[config.mk]
export PLATFORM = ihp-sg13g2
export DESIGN_NAME = sqrt_req_arbiter_flat
export DESIGN_NICKNAME = d
export VERILOG_FILES = /design/src/rtl/sqrt_arb_pkg.sv /design/src/rtl/sqrt_req_arbiter_if.sv /design/src/rtl/sqrt_rr_pick2.sv /design/src/rtl/sqrt_req_arbiter.sv /design/src/flat_wrapper.sv
export SDC_FILE = /design/constraint.sdc
export NUM_CORES = 1
export LEC_CHECK = 0
export BUFFER_PORTS_ARGS = -buffer_cell sg13g2_buf_2
export CAP_MARGIN = 10
export CORE_MARGIN = 22
export CORE_UTILIZATION = 45
export DETAILED_ROUTE_END_ITERATION = 10
export GPL_TIMING_DRIVEN = 0
export PLACE_DENSITY = 0.79
export SYNTH_ARGS = -nofsm -noshare
export SYNTH_HDL_FRONTEND = slang
export SYNTH_HIERARCHICAL = 1
export SYNTH_SLANG_ARGS = --single-unit
[constraint.sdc]
create_clock -name CLK -period 3.95 [get_ports CLK]
set_input_delay 0.395 -clock CLK [delete_from_list [all_inputs] [get_ports CLK]]
set_output_delay 0.395 -clock CLK [all_outputs]
set_load 0.01 [all_outputs]
[src/rtl/sqrt_arb_pkg.sv]
// Shared defaults and FSM state encoding for the two-requester magnitude-engine arbiter.
package sqrt_arb_pkg;

   localparam int MAX_WIDTH_DEF      = 13;
   localparam int CADC_WIDTH_DEF     = 10;
   localparam int TIMEOUT_CYCLES_DEF = 512;

   typedef enum logic [1:0] {
      ST_IDLE = 2'd0,
      ST_ARM  = 2'd1,
      ST_RUN  = 2'd2,
      ST_RESP = 2'd3
   } arb_state_e;

endpackage

[src/rtl/sqrt_req_arbiter_if.sv]
// Requester and engine signal bundle for sqrt_req_arbiter; slave = arbiter side, master = environment side.
interface sqrt_req_arbiter_if
   import sqrt_arb_pkg::*;
#(
   parameter int MAX_WIDTH  = MAX_WIDTH_DEF,
   parameter int CADC_WIDTH = CADC_WIDTH_DEF
);

   // Handshake: reqN is a level, sampled only while the arbiter is idle; operands must be
   // valid whenever reqN is high. ackN is a single-cycle pulse during which rsp_data/rsp_id/
   // rsp_err are valid; they then hold until the next ack. eng_enable rises once per job and
   // eng_done is honoured from the second enabled cycle on.
   logic                  req0;
   logic                  req1;
   logic [MAX_WIDTH-1:0]  x0;
   logic [MAX_WIDTH-1:0]  y0;
   logic [MAX_WIDTH-1:0]  x1;
   logic [MAX_WIDTH-1:0]  y1;
   logic [CADC_WIDTH-1:0] off0;
   logic [CADC_WIDTH-1:0] off1;
   logic                  ack0;
   logic                  ack1;
   logic [MAX_WIDTH-1:0]  rsp_data;
   logic                  rsp_id;
   logic                  rsp_err;
   logic                  eng_enable;
   logic [MAX_WIDTH-1:0]  eng_x;
   logic [MAX_WIDTH-1:0]  eng_y;
   logic [CADC_WIDTH-1:0] eng_offset;
   logic [MAX_WIDTH-1:0]  eng_fout;
   logic                  eng_done;

   modport slave (
      input  req0, req1, x0, y0, x1, y1, off0, off1, eng_fout, eng_done,
      output ack0, ack1, rsp_data, rsp_id, rsp_err, eng_enable, eng_x, eng_y, eng_offset
   );

   modport master (
      output req0, req1, x0, y0, x1, y1, off0, off1, eng_fout, eng_done,
      input  ack0, ack1, rsp_data, rsp_id, rsp_err, eng_enable, eng_x, eng_y, eng_offset
   );

endinterface

[src/rtl/sqrt_rr_pick2.sv]
// Two-way round-robin pick: a sole requester wins, a tie goes to the one not served last.
module sqrt_rr_pick2 (
   input  logic req0,
   input  logic req1,
   input  logic last,
   output logic gnt_valid,
   output logic gnt_id
);

   always_comb begin
      gnt_valid = req0 | req1;
      gnt_id    = 1'b0;
      if (req0 && req1) begin
         gnt_id = ~last;
      end else if (req1) begin
         gnt_id = 1'b1;
      end
   end

endmodule

[src/rtl/sqrt_req_arbiter.sv]
// Arbitrates two requesters onto one magnitude engine (IDLE->ARM->RUN->RESP).
// Optional RUN watchdog enabled by defining SQRT_ARB_TIMEOUT_EN.
module sqrt_req_arbiter
   import sqrt_arb_pkg::*;
#(
   parameter int MAX_WIDTH      = MAX_WIDTH_DEF,
   parameter int CADC_WIDTH     = CADC_WIDTH_DEF,
   parameter int TIMEOUT_CYCLES = TIMEOUT_CYCLES_DEF
) (
   input  logic               CLK,
   input  logic               RST,
   sqrt_req_arbiter_if.slave  bus,
   output arb_state_e         dbg_state
);

   if (TIMEOUT_CYCLES < 2) begin : g_timeout_chk
      $error("TIMEOUT_CYCLES must be at least 2");
   end

   arb_state_e            state_q, state_d;
   logic                  last_q, last_d;
   logic                  gnt_id_q, gnt_id_d;
   logic                  first_q, first_d;
   logic [MAX_WIDTH-1:0]  x_q, x_d;
   logic [MAX_WIDTH-1:0]  y_q, y_d;
   logic [CADC_WIDTH-1:0] off_q, off_d;
   logic [MAX_WIDTH-1:0]  rsp_data_q, rsp_data_d;
   logic                  rsp_id_q, rsp_id_d;

   logic pick_valid;
   logic pick_id;

   sqrt_rr_pick2 u_pick (
      .req0      (bus.req0),
      .req1      (bus.req1),
      .last      (last_q),
      .gnt_valid (pick_valid),
      .gnt_id    (pick_id)
   );

`ifdef SQRT_ARB_TIMEOUT_EN
   localparam int CNT_W = $clog2(TIMEOUT_CYCLES) + 1;
   logic [CNT_W-1:0] cnt_q, cnt_d;
   logic             rsp_err_q, rsp_err_d;
   logic             timeout_hit;

   assign timeout_hit = (cnt_q == CNT_W'(TIMEOUT_CYCLES - 1));

   always_comb begin
      cnt_d = cnt_q;
      if (state_q == ST_ARM) begin
         cnt_d = '0;
      end else if (state_q == ST_RUN) begin
         cnt_d = cnt_q + 1'b1;
      end
   end

   always_ff @(posedge CLK or posedge RST) begin
      if (RST) begin
         cnt_q     <= '0;
         rsp_err_q <= 1'b0;
      end else begin
         cnt_q     <= cnt_d;
         rsp_err_q <= rsp_err_d;
      end
   end
`else
   logic timeout_hit;
   assign timeout_hit = 1'b0;
`endif

   always_comb begin
      state_d    = state_q;
      last_d     = last_q;
      gnt_id_d   = gnt_id_q;
      first_d    = 1'b0;
      x_d        = x_q;
      y_d        = y_q;
      off_d      = off_q;
      rsp_data_d = rsp_data_q;
      rsp_id_d   = rsp_id_q;
`ifdef SQRT_ARB_TIMEOUT_EN
      rsp_err_d  = rsp_err_q;
`endif
      case (state_q)
         ST_IDLE: begin
            if (pick_valid) begin
               gnt_id_d = pick_id;
               x_d      = pick_id ? bus.x1   : bus.x0;
               y_d      = pick_id ? bus.y1   : bus.y0;
               off_d    = pick_id ? bus.off1 : bus.off0;
               state_d  = ST_ARM;
            end
         end
         ST_ARM: begin
            first_d = 1'b1;
            state_d = ST_RUN;
         end
         ST_RUN: begin
            // A done seen on the first enabled cycle belongs to the previous job.
            if (!first_q && bus.eng_done) begin
               rsp_data_d = bus.eng_fout;
               rsp_id_d   = gnt_id_q;
`ifdef SQRT_ARB_TIMEOUT_EN
               rsp_err_d  = 1'b0;
`endif
               state_d    = ST_RESP;
            end else if (timeout_hit) begin
               rsp_data_d = '0;
               rsp_id_d   = gnt_id_q;
`ifdef SQRT_ARB_TIMEOUT_EN
               rsp_err_d  = 1'b1;
`endif
               state_d    = ST_RESP;
            end
         end
         ST_RESP: begin
            last_d  = gnt_id_q;
            state_d = ST_IDLE;
         end
         default: state_d = ST_IDLE;
      endcase
   end

   always_ff @(posedge CLK or posedge RST) begin
      if (RST) begin
         state_q    <= ST_IDLE;
         last_q     <= 1'b1;
         gnt_id_q   <= 1'b0;
         first_q    <= 1'b0;
         x_q        <= '0;
         y_q        <= '0;
         off_q      <= '0;
         rsp_data_q <= '0;
         rsp_id_q   <= 1'b0;
      end else begin
         state_q    <= state_d;
         last_q     <= last_d;
         gnt_id_q   <= gnt_id_d;
         first_q    <= first_d;
         x_q        <= x_d;
         y_q        <= y_d;
         off_q      <= off_d;
         rsp_data_q <= rsp_data_d;
         rsp_id_q   <= rsp_id_d;
      end
   end

   // Decoded straight from state so reset kills enable and ack without waiting for a clock.
   assign bus.eng_enable = (state_q == ST_RUN);
   assign bus.ack0       = (state_q == ST_RESP) && !gnt_id_q;
   assign bus.ack1       = (state_q == ST_RESP) &&  gnt_id_q;
   assign bus.eng_x      = x_q;
   assign bus.eng_y      = y_q;
   assign bus.eng_offset = off_q;
   assign bus.rsp_data   = rsp_data_q;
   assign bus.rsp_id     = rsp_id_q;
`ifdef SQRT_ARB_TIMEOUT_EN
   assign bus.rsp_err    = rsp_err_q;
`else
   assign bus.rsp_err    = 1'b0;
`endif
   assign dbg_state      = state_q;

endmodule
[src/flat_wrapper.sv]
// flat-port wrapper written by rule: the top's interface ports become plain ports
module sqrt_req_arbiter_flat import sqrt_arb_pkg::*;
#(
   parameter int MAX_WIDTH      = MAX_WIDTH_DEF,
   parameter int CADC_WIDTH     = CADC_WIDTH_DEF,
   parameter int TIMEOUT_CYCLES = TIMEOUT_CYCLES_DEF
)
  (CLK, RST, dbg_state, bus_req0, bus_req1, bus_x0, bus_y0, bus_x1, bus_y1, bus_off0, bus_off1, bus_eng_fout, bus_eng_done, bus_ack0, bus_ack1, bus_rsp_data, bus_rsp_id, bus_rsp_err, bus_eng_enable, bus_eng_x, bus_eng_y, bus_eng_offset);
  sqrt_req_arbiter_if #(.MAX_WIDTH(MAX_WIDTH), .CADC_WIDTH(CADC_WIDTH)) bus_i ();
  input  logic CLK;
  input  logic RST;
  output arb_state_e dbg_state;
  input wire logic [$bits(bus_i.req0)-1:0] bus_req0;
  input wire logic [$bits(bus_i.req1)-1:0] bus_req1;
  input wire logic [$bits(bus_i.x0)-1:0] bus_x0;
  input wire logic [$bits(bus_i.y0)-1:0] bus_y0;
  input wire logic [$bits(bus_i.x1)-1:0] bus_x1;
  input wire logic [$bits(bus_i.y1)-1:0] bus_y1;
  input wire logic [$bits(bus_i.off0)-1:0] bus_off0;
  input wire logic [$bits(bus_i.off1)-1:0] bus_off1;
  input wire logic [$bits(bus_i.eng_fout)-1:0] bus_eng_fout;
  input wire logic [$bits(bus_i.eng_done)-1:0] bus_eng_done;
  output wire logic [$bits(bus_i.ack0)-1:0] bus_ack0;
  output wire logic [$bits(bus_i.ack1)-1:0] bus_ack1;
  output wire logic [$bits(bus_i.rsp_data)-1:0] bus_rsp_data;
  output wire logic [$bits(bus_i.rsp_id)-1:0] bus_rsp_id;
  output wire logic [$bits(bus_i.rsp_err)-1:0] bus_rsp_err;
  output wire logic [$bits(bus_i.eng_enable)-1:0] bus_eng_enable;
  output wire logic [$bits(bus_i.eng_x)-1:0] bus_eng_x;
  output wire logic [$bits(bus_i.eng_y)-1:0] bus_eng_y;
  output wire logic [$bits(bus_i.eng_offset)-1:0] bus_eng_offset;
  assign bus_i.req0 = bus_req0;
  assign bus_i.req1 = bus_req1;
  assign bus_i.x0 = bus_x0;
  assign bus_i.y0 = bus_y0;
  assign bus_i.x1 = bus_x1;
  assign bus_i.y1 = bus_y1;
  assign bus_i.off0 = bus_off0;
  assign bus_i.off1 = bus_off1;
  assign bus_i.eng_fout = bus_eng_fout;
  assign bus_i.eng_done = bus_eng_done;
  assign bus_ack0 = bus_i.ack0;
  assign bus_ack1 = bus_i.ack1;
  assign bus_rsp_data = bus_i.rsp_data;
  assign bus_rsp_id = bus_i.rsp_id;
  assign bus_rsp_err = bus_i.rsp_err;
  assign bus_eng_enable = bus_i.eng_enable;
  assign bus_eng_x = bus_i.eng_x;
  assign bus_eng_y = bus_i.eng_y;
  assign bus_eng_offset = bus_i.eng_offset;
  sqrt_req_arbiter #(.MAX_WIDTH(MAX_WIDTH), .CADC_WIDTH(CADC_WIDTH), .TIMEOUT_CYCLES(TIMEOUT_CYCLES)) u_core (.CLK(CLK), .RST(RST), .bus(bus_i), .dbg_state(dbg_state));
endmodule
==> results of run 1 <==
## per-stage QoR
step                      power [uW]  hold WS [ns]  worst slack [ns]  std cells  utilization (%)
after CTS                       2230         0.319              2.44        342             62.4
final                           2190         0.317              2.46        342             62.4
after global placement          2000         0.299              2.00        315             59.8
after floorplan                 1690         0.291              2.38        171                -
after detailed placement        2030         0.305              2.18        332             61.0
after global routing            2310         0.326              2.36        342             62.4
## power groups by stage
stage	clock, uW	combinational (uW)	sequential, uW
floorplan	0	413	1280
global route	219	836	1250
detailed placement	0	791	1240
global placement	0	767	1240
finish	194	772	1230
CTS	203	790	1230
## worst max-delay path by stage
stage | startpoint | endpoint | slack (ns) | depth (start not counted)
global placement | RST | u_core/bus.rsp_data[4] | 2.00 | 2
global route | u_core/last_q | u_core/bus.eng_offset[4] | 2.36 | 8
floorplan | RST | u_core/bus.eng_offset[0] | 2.38 | 1
CTS | bus_req1 | u_core/bus.eng_offset[6] | 2.44 | 9
finish | bus_req1 | u_core/bus.eng_offset[6] | 2.46 | 9
detailed placement | bus_req1 | u_core/bus.eng_offset[6] | 2.18 | 9
## flip-flops by register name, indices dropped and copies added, names as in the netlist
signal / count
u_core/bus.eng_y: 13
u_core/bus.rsp_data: 13
u_core/bus.eng_x: 13
u_core/last_q: 1
u_core/bus.rsp_id: 1
u_core/dbg_state: 2
u_core/gnt_id_q: 1
u_core/bus.eng_offset: 10
u_core/first_q: 1
## routing by layer
layer   global-route usage, %  wire length, um
Metal5                      0                0
Metal4                      0               15
Metal3                   11.5             5060
Metal2                   16.2             5520
## placed cells by master (no fill, tap or decap)
cell type	n
nor2b_2	1
mux2_1	82
a21oi_1	1
buf_8	5
a21o_1	1
or2_1	1
and3_1	1
nor3_2	1
mux2_2	5
buf_4	12
inv_1	5
nand2_1	1
and2_1	1
tielo	1
dfrbpq_1	55
buf_2	145
nor2_1	1
buf_16	1
nor2b_1	2
buf_1	18
or2_2	2
## worst max-delay path, delay by kind of cell
family | cells | cell delay [ns]
AO/OA/AOI/OAI | 1 | 0.10
buffers and inverters | 6 | 0.79
multiplexers | 2 | 0.33
## area by class of cell
| class | count | area [um^2] |
|---|---|---|
| Buffer | 11 | 223 |
| Clock buffer | 9 | 131 |
| Clock inverter | 1 | 5.44 |
| Fill cell | 509 | 3760 |
| Inverter | 4 | 21.8 |
| Multi-Input combinational cell | 100 | 1720 |
| Sequential cell | 55 | 2690 |
| Tie cell | 1 | 7.26 |
| Timing Repair Buffer | 161 | 1430 |
## kinds of logic after synthesis
logic type | count (synthesis) | synth area share [%]
multiplexers | 87 | 34.0
flip-flops | 55 | 57.7
buffers and inverters | 15 | 5.24
AND/OR/NAND/NOR | 11 | 2.45
AO/OA/AOI/OAI | 2 | 0.466
other | 1 | 0.155
==> flow_summary.json, run 1 <==
{
  "status": "complete, no violations",
  "min_from": "u_core/last_q",
  "dieWidth_um": 146,
  "io_pins": 146,
  "die_h_um": 146,
  "holdCritPathClass": "reg -> reg",
  "grt_pass1_vias": 2085,
  "die_area_um2": 21300,
  "start_util_pct": 46.7,
  "path_class": "in -> reg",
  "cp-start-kind": "input pin",
  "diodes": 0,
  "ys.flop_type": "dfrbpq_1",
  "worst_ep_arrival_time_ns": 1.61,
  "p_int_uw": 1710,
  "crit_required_ns": 4.07,
  "yosysMostFrequentCell": "mux2_1",
  "synth_fp_nets": 261,
  "dpl_cell_area_um2": 6100,
  "cts_setup_buffers": 0,
  "r2r_start": "u_core/last_q",
  "swShare_pct": 22.3,
  "insertion_delay_ns": 0.23,
  "ctsResizeCount": 0,
  "period_needed_ns": 1.49,
  "ff2ff_path_depth": 8,
  "antenna_found_initial": 0,
  "synth_area_um2": 4670,
  "layout.nets": 433,
  "r2r-end": "u_core/bus.eng_offset[6]",
  "skew_ns": 0.00180,
  "slew_violations": 0,
  "yosysTopAreaCell": "dfrbpq_1",
  "wl_per_cell_um": 31.0,
  "synth-seq-cells": 55,
  "synth_cell_types": 21,
  "critPathMaxStageDelay_ns": 0.22,
  "worstHoldPathCells": 1,
  "p_leak_uw": 0.281,
  "worstSetupEndpointType": "flop",
  "power_frac_comb_pct": 35.2,
  "rows": 26,
  "crit_fanout": 8,
  "regToRegSetupSlack_ns": 2.48,
  "tns_ns": 0,
  "vias_per_cell": 5.08,
  "path_cells": "buf_2 > inv_1 > a21oi_1 > buf_8 > buf_1 > buf_4 > buf_1 > mux2_1 > mux2_1",
  "cts.sinks": 55,
  "seqPwrFrac_pct": 56.0,
  "drv_fanout": 0,
  "grt_pass1_wl_um": 15600,
  "drv_cap": 0,
  "clockBufferDepth": 2,
  "synth-seq-area-share_pct": 57.7,
  "relSlewSlack_pct": 90.3,
  "cts_tree": "built",
  "path_clk_slew_ns": 0.05,
  "drive_above_1_share_pct": 50.3,
  "cts_root_buf": "buf_4",
  "crit_slowest_cell": "mux2_1",
  "pwr_density_cell_nw_per_um2": 352,
  "ys_warn_count": 5,
  "vias": 1739,
  "initialDrtViolationCount": 52,
  "postLayoutCellArea_um2": 6240,
  "rsz0062_at_grt": "false",
  "min_to": "u_core/last_q",
  "routed_wirelength_um": 10600,
  "gp_congestion": 0.594,
  "area_growth_pct": 33.5,
  "core_um2": 10000,
  "synth_common_cells": "82 x mux2_1, 55 x dfrbpq_1, 5 x buf_8, 5 x mux2_2, 4 x inv_1",
  "detailed_place_hpwl_um": 8980,
  "drc_errors": 0,
  "finalHoldViolCount": 0,
  "avgSynthCellArea_um2": 27.3,
  "worst_pin_slew_ns": 0.243,
  "cts_htree_levels": 3,
  "numCtsBuffers": 9,
  "vdd_drop_max_mv": 2.84,
  "fmax_mhz": 670,
  "io_buffers": 144,
  "yosys-top-cells-area": "dfrbpq_1 58%, mux2_1 32%, buf_8 2.5%",
  "syn_inst": 171,
  "first_pass_iters": 4,
  "final_antenna_net_count": 0,
  "gr-total-overflow": 0,
  "clkPwrFrac_pct": 8.9,
  "setup_viol": 0,
  "grt_start_max_net_pins": 9,
  "p_sw_uw": 489,
  "grt_use_total_pct": 6.80,
  "yosysTopAreaCellShare_pct": 57.7,
  "cts_hold_buffers": 0,
  "period_share_pct": 37.8,
  "well_tap_count": 0
}
Note: power is estimated with default switching activity, not from simulation.
==> run 2: changes to the inputs <==
CORE_UTILIZATION = 42   (was 45)
PLACE_DENSITY = 0.77   (was 0.79)
clock period = 1.3 ns   (was 3.95 ns; I/O delays follow)
==> flow_summary.json, run 2 (synthesized netlist as in run 1, its figures left out) <==
{
  "worst_ep_arrival_time_ns": 1.31,
  "fmax_mhz": 830,
  "detailed_place_hpwl_um": 9140,
  "die_area_um2": 22300,
  "period_needed_ns": 1.20,
  "clockBufferDepth": 2,
  "drv_fanout": 0,
  "swShare_pct": 22.3,
  "insertion_delay_ns": 0.22,
  "clkPwrFrac_pct": 8.8,
  "p_int_uw": 5210,
  "dieWidth_um": 149,
  "worst_pin_slew_ns": 0.232,
  "path_cells": "nor2b_2 > and2_1 > buf_8 > buf_16 > buf_1 > mux2_1",
  "crit_required_ns": 1.41,
  "period_share_pct": 92.7,
  "cts_setup_buffers": 0,
  "vias": 1758,
  "antenna_found_initial": 0,
  "skew_ns": 0.00371,
  "final_common_cell": "buf_2",
  "gr-total-overflow": 0,
  "diodes": 0,
  "slew_violations": 0,
  "p_leak_uw": 0.327,
  "cts.sinks": 55,
  "drv_cap": 0,
  "final_cell_mix": "147 x buf_2, 82 x mux2_1, 55 x dfrbpq_1",
  "grt_start_max_net_pins": 9,
  "cts_htree_levels": 3,
  "path_class": "reg -> reg",
  "seqPwrFrac_pct": 55.8,
  "drc_errors": 0,
  "cp-start-kind": "flop",
  "wl_per_cell_um": 31.0,
  "setup_viol": 0,
  "critPathMaxStageDelay_ns": 0.24,
  "routed_wirelength_um": 10600,
  "gp_congestion": 0.601,
  "start_util_pct": 43.5,
  "well_tap_count": 0,
  "crit_slowest_cell": "dfrbpq_1",
  "layout.nets": 434,
  "rsz0062_at_grt": "false",
  "initialDrtViolationCount": 59,
  "holdCritPathClass": "in -> reg",
  "cts_root_buf": "buf_4",
  "grt_use_total_pct": 6.49,
  "core_um2": 10700,
  "io_pins": 146,
  "pwr_density_cell_nw_per_um2": 1070,
  "drive_above_1_share_pct": 52.2,
  "crit_fanout": 8,
  "finalHoldViolCount": 0,
  "timing.hold.ws_ns": 0.0927,
  "final_antenna_net_count": 0,
  "worstSetupEndpointType": "flop",
  "grt_pass1_wl_um": 15400,
  "cts_tree": "built",
  "rows": 27,
  "area_growth_pct": 34.4,
  "numCtsBuffers": 9,
  "status": "complete, no violations",
  "fin_util_pct": 58.5,
  "path_clk_slew_ns": 0.05,
  "p_sw_uw": 1490,
  "die_h_um": 149,
  "vias_per_cell": 5.13,
  "relSlewSlack_pct": 90.7,
  "first_pass_iters": 4,
  "io_buffers": 144,
  "critPathBufInv": 3,
  "grt_pass1_vias": 2123,
  "vdd_drop_max_mv": 12.8,
  "crit_family": "buffers and inverters",
  "power_frac_comb_pct": 35.4
}
[run 2: metal layers]
layer   up-vias  track usage, %  share of wire (%)  routed length (um)
Metal4        0               0              0.019                   2
Metal5        -               0                  0                   0
Metal1      994               -                  -                   -
Metal2      762            15.1                 51                5460
Metal3        2            11.2                 49                5170
[run 2: final timing paths]
kind | startpoint | endpoint | slack (ns) | cells after the start
setup / recovery | u_core/dbg_state[1] | u_core/bus.rsp_data[1] | 0.1 | 6
hold / removal | bus_eng_fout[5] | u_core/bus.rsp_data[5] | 0.09 | 2
setup reg to reg | u_core/dbg_state[1] | u_core/bus.rsp_data[1] | 0.1 | 6
hold reg to reg | u_core/last_q | u_core/last_q | 0.32 | 1
max in group asynchronous | RST | u_core/bus.rsp_data[3] | 0.55 | 5
min in group asynchronous | RST | u_core/bus.eng_y[5] | 0.43 | 4
[run 2: layout make-up]
| class | instances | area [um^2] |
|---|---|---|
| Tie cell | 1 | 7.26 |
| Timing Repair Buffer | 162 | 1470 |
| Clock inverter | 1 | 5.44 |
| Clock buffer | 9 | 131 |
| Inverter | 4 | 23.6 |
| Buffer | 11 | 223 |
| Sequential cell | 55 | 2690 |
| Multi-Input combinational cell | 100 | 1720 |
| Fill cell | 558 | 4450 |
[run 2: stage by stage]
| step | power (uW) | setup WS (ns) | TNS [ns] | cell area [um^2] | instances |
|---|---|---|---|---|---|
| 3_5_place_dp | 6180 | -0.212 | -4.61 | 6110 | 333 |
| 5_1_grt | 7040 | 0.00986 | 0 | 6280 | 343 |
| 6_report | 6700 | 0.0954 | 0 | 6280 | 343 |
| 3_3_place_gp | 6080 | 0.236 | 0 | 5980 | 315 |
| 4_1_cts | 6780 | 0.00178 | 0 | 6260 | 343 |
| 2_1_floorplan | 5140 | 0.366 | 0 | 4670 | 171 |
[run 2: worst register-to-register path, stage by stage, from the launching register on]
cell and delay, ns:
dfrbpq_1 0.24, nor2b_2 0.16, and2_1 0.12, buf_8 0.09, buf_16 0.07, buf_1 0.20, mux2_1 0.21
[run 2: what timing repair did]
item                                    CTS  global route
hold buffers                              0             0
pin swaps                                 0             0
resized for setup                         6             4
endpoints found under the setup margin   26            23
[run 2: power by group through the flow]
stage,Combinational [uW],Clock (uW),Sequential (uW)
2_1_floorplan,1250,0,3890
3_3_place_gp,2330,0,3760
3_5_place_dp,2410,0,3770
4_1_cts,2410,611,3750
5_1_grt,2560,661,3820
6_report,2370,592,3740
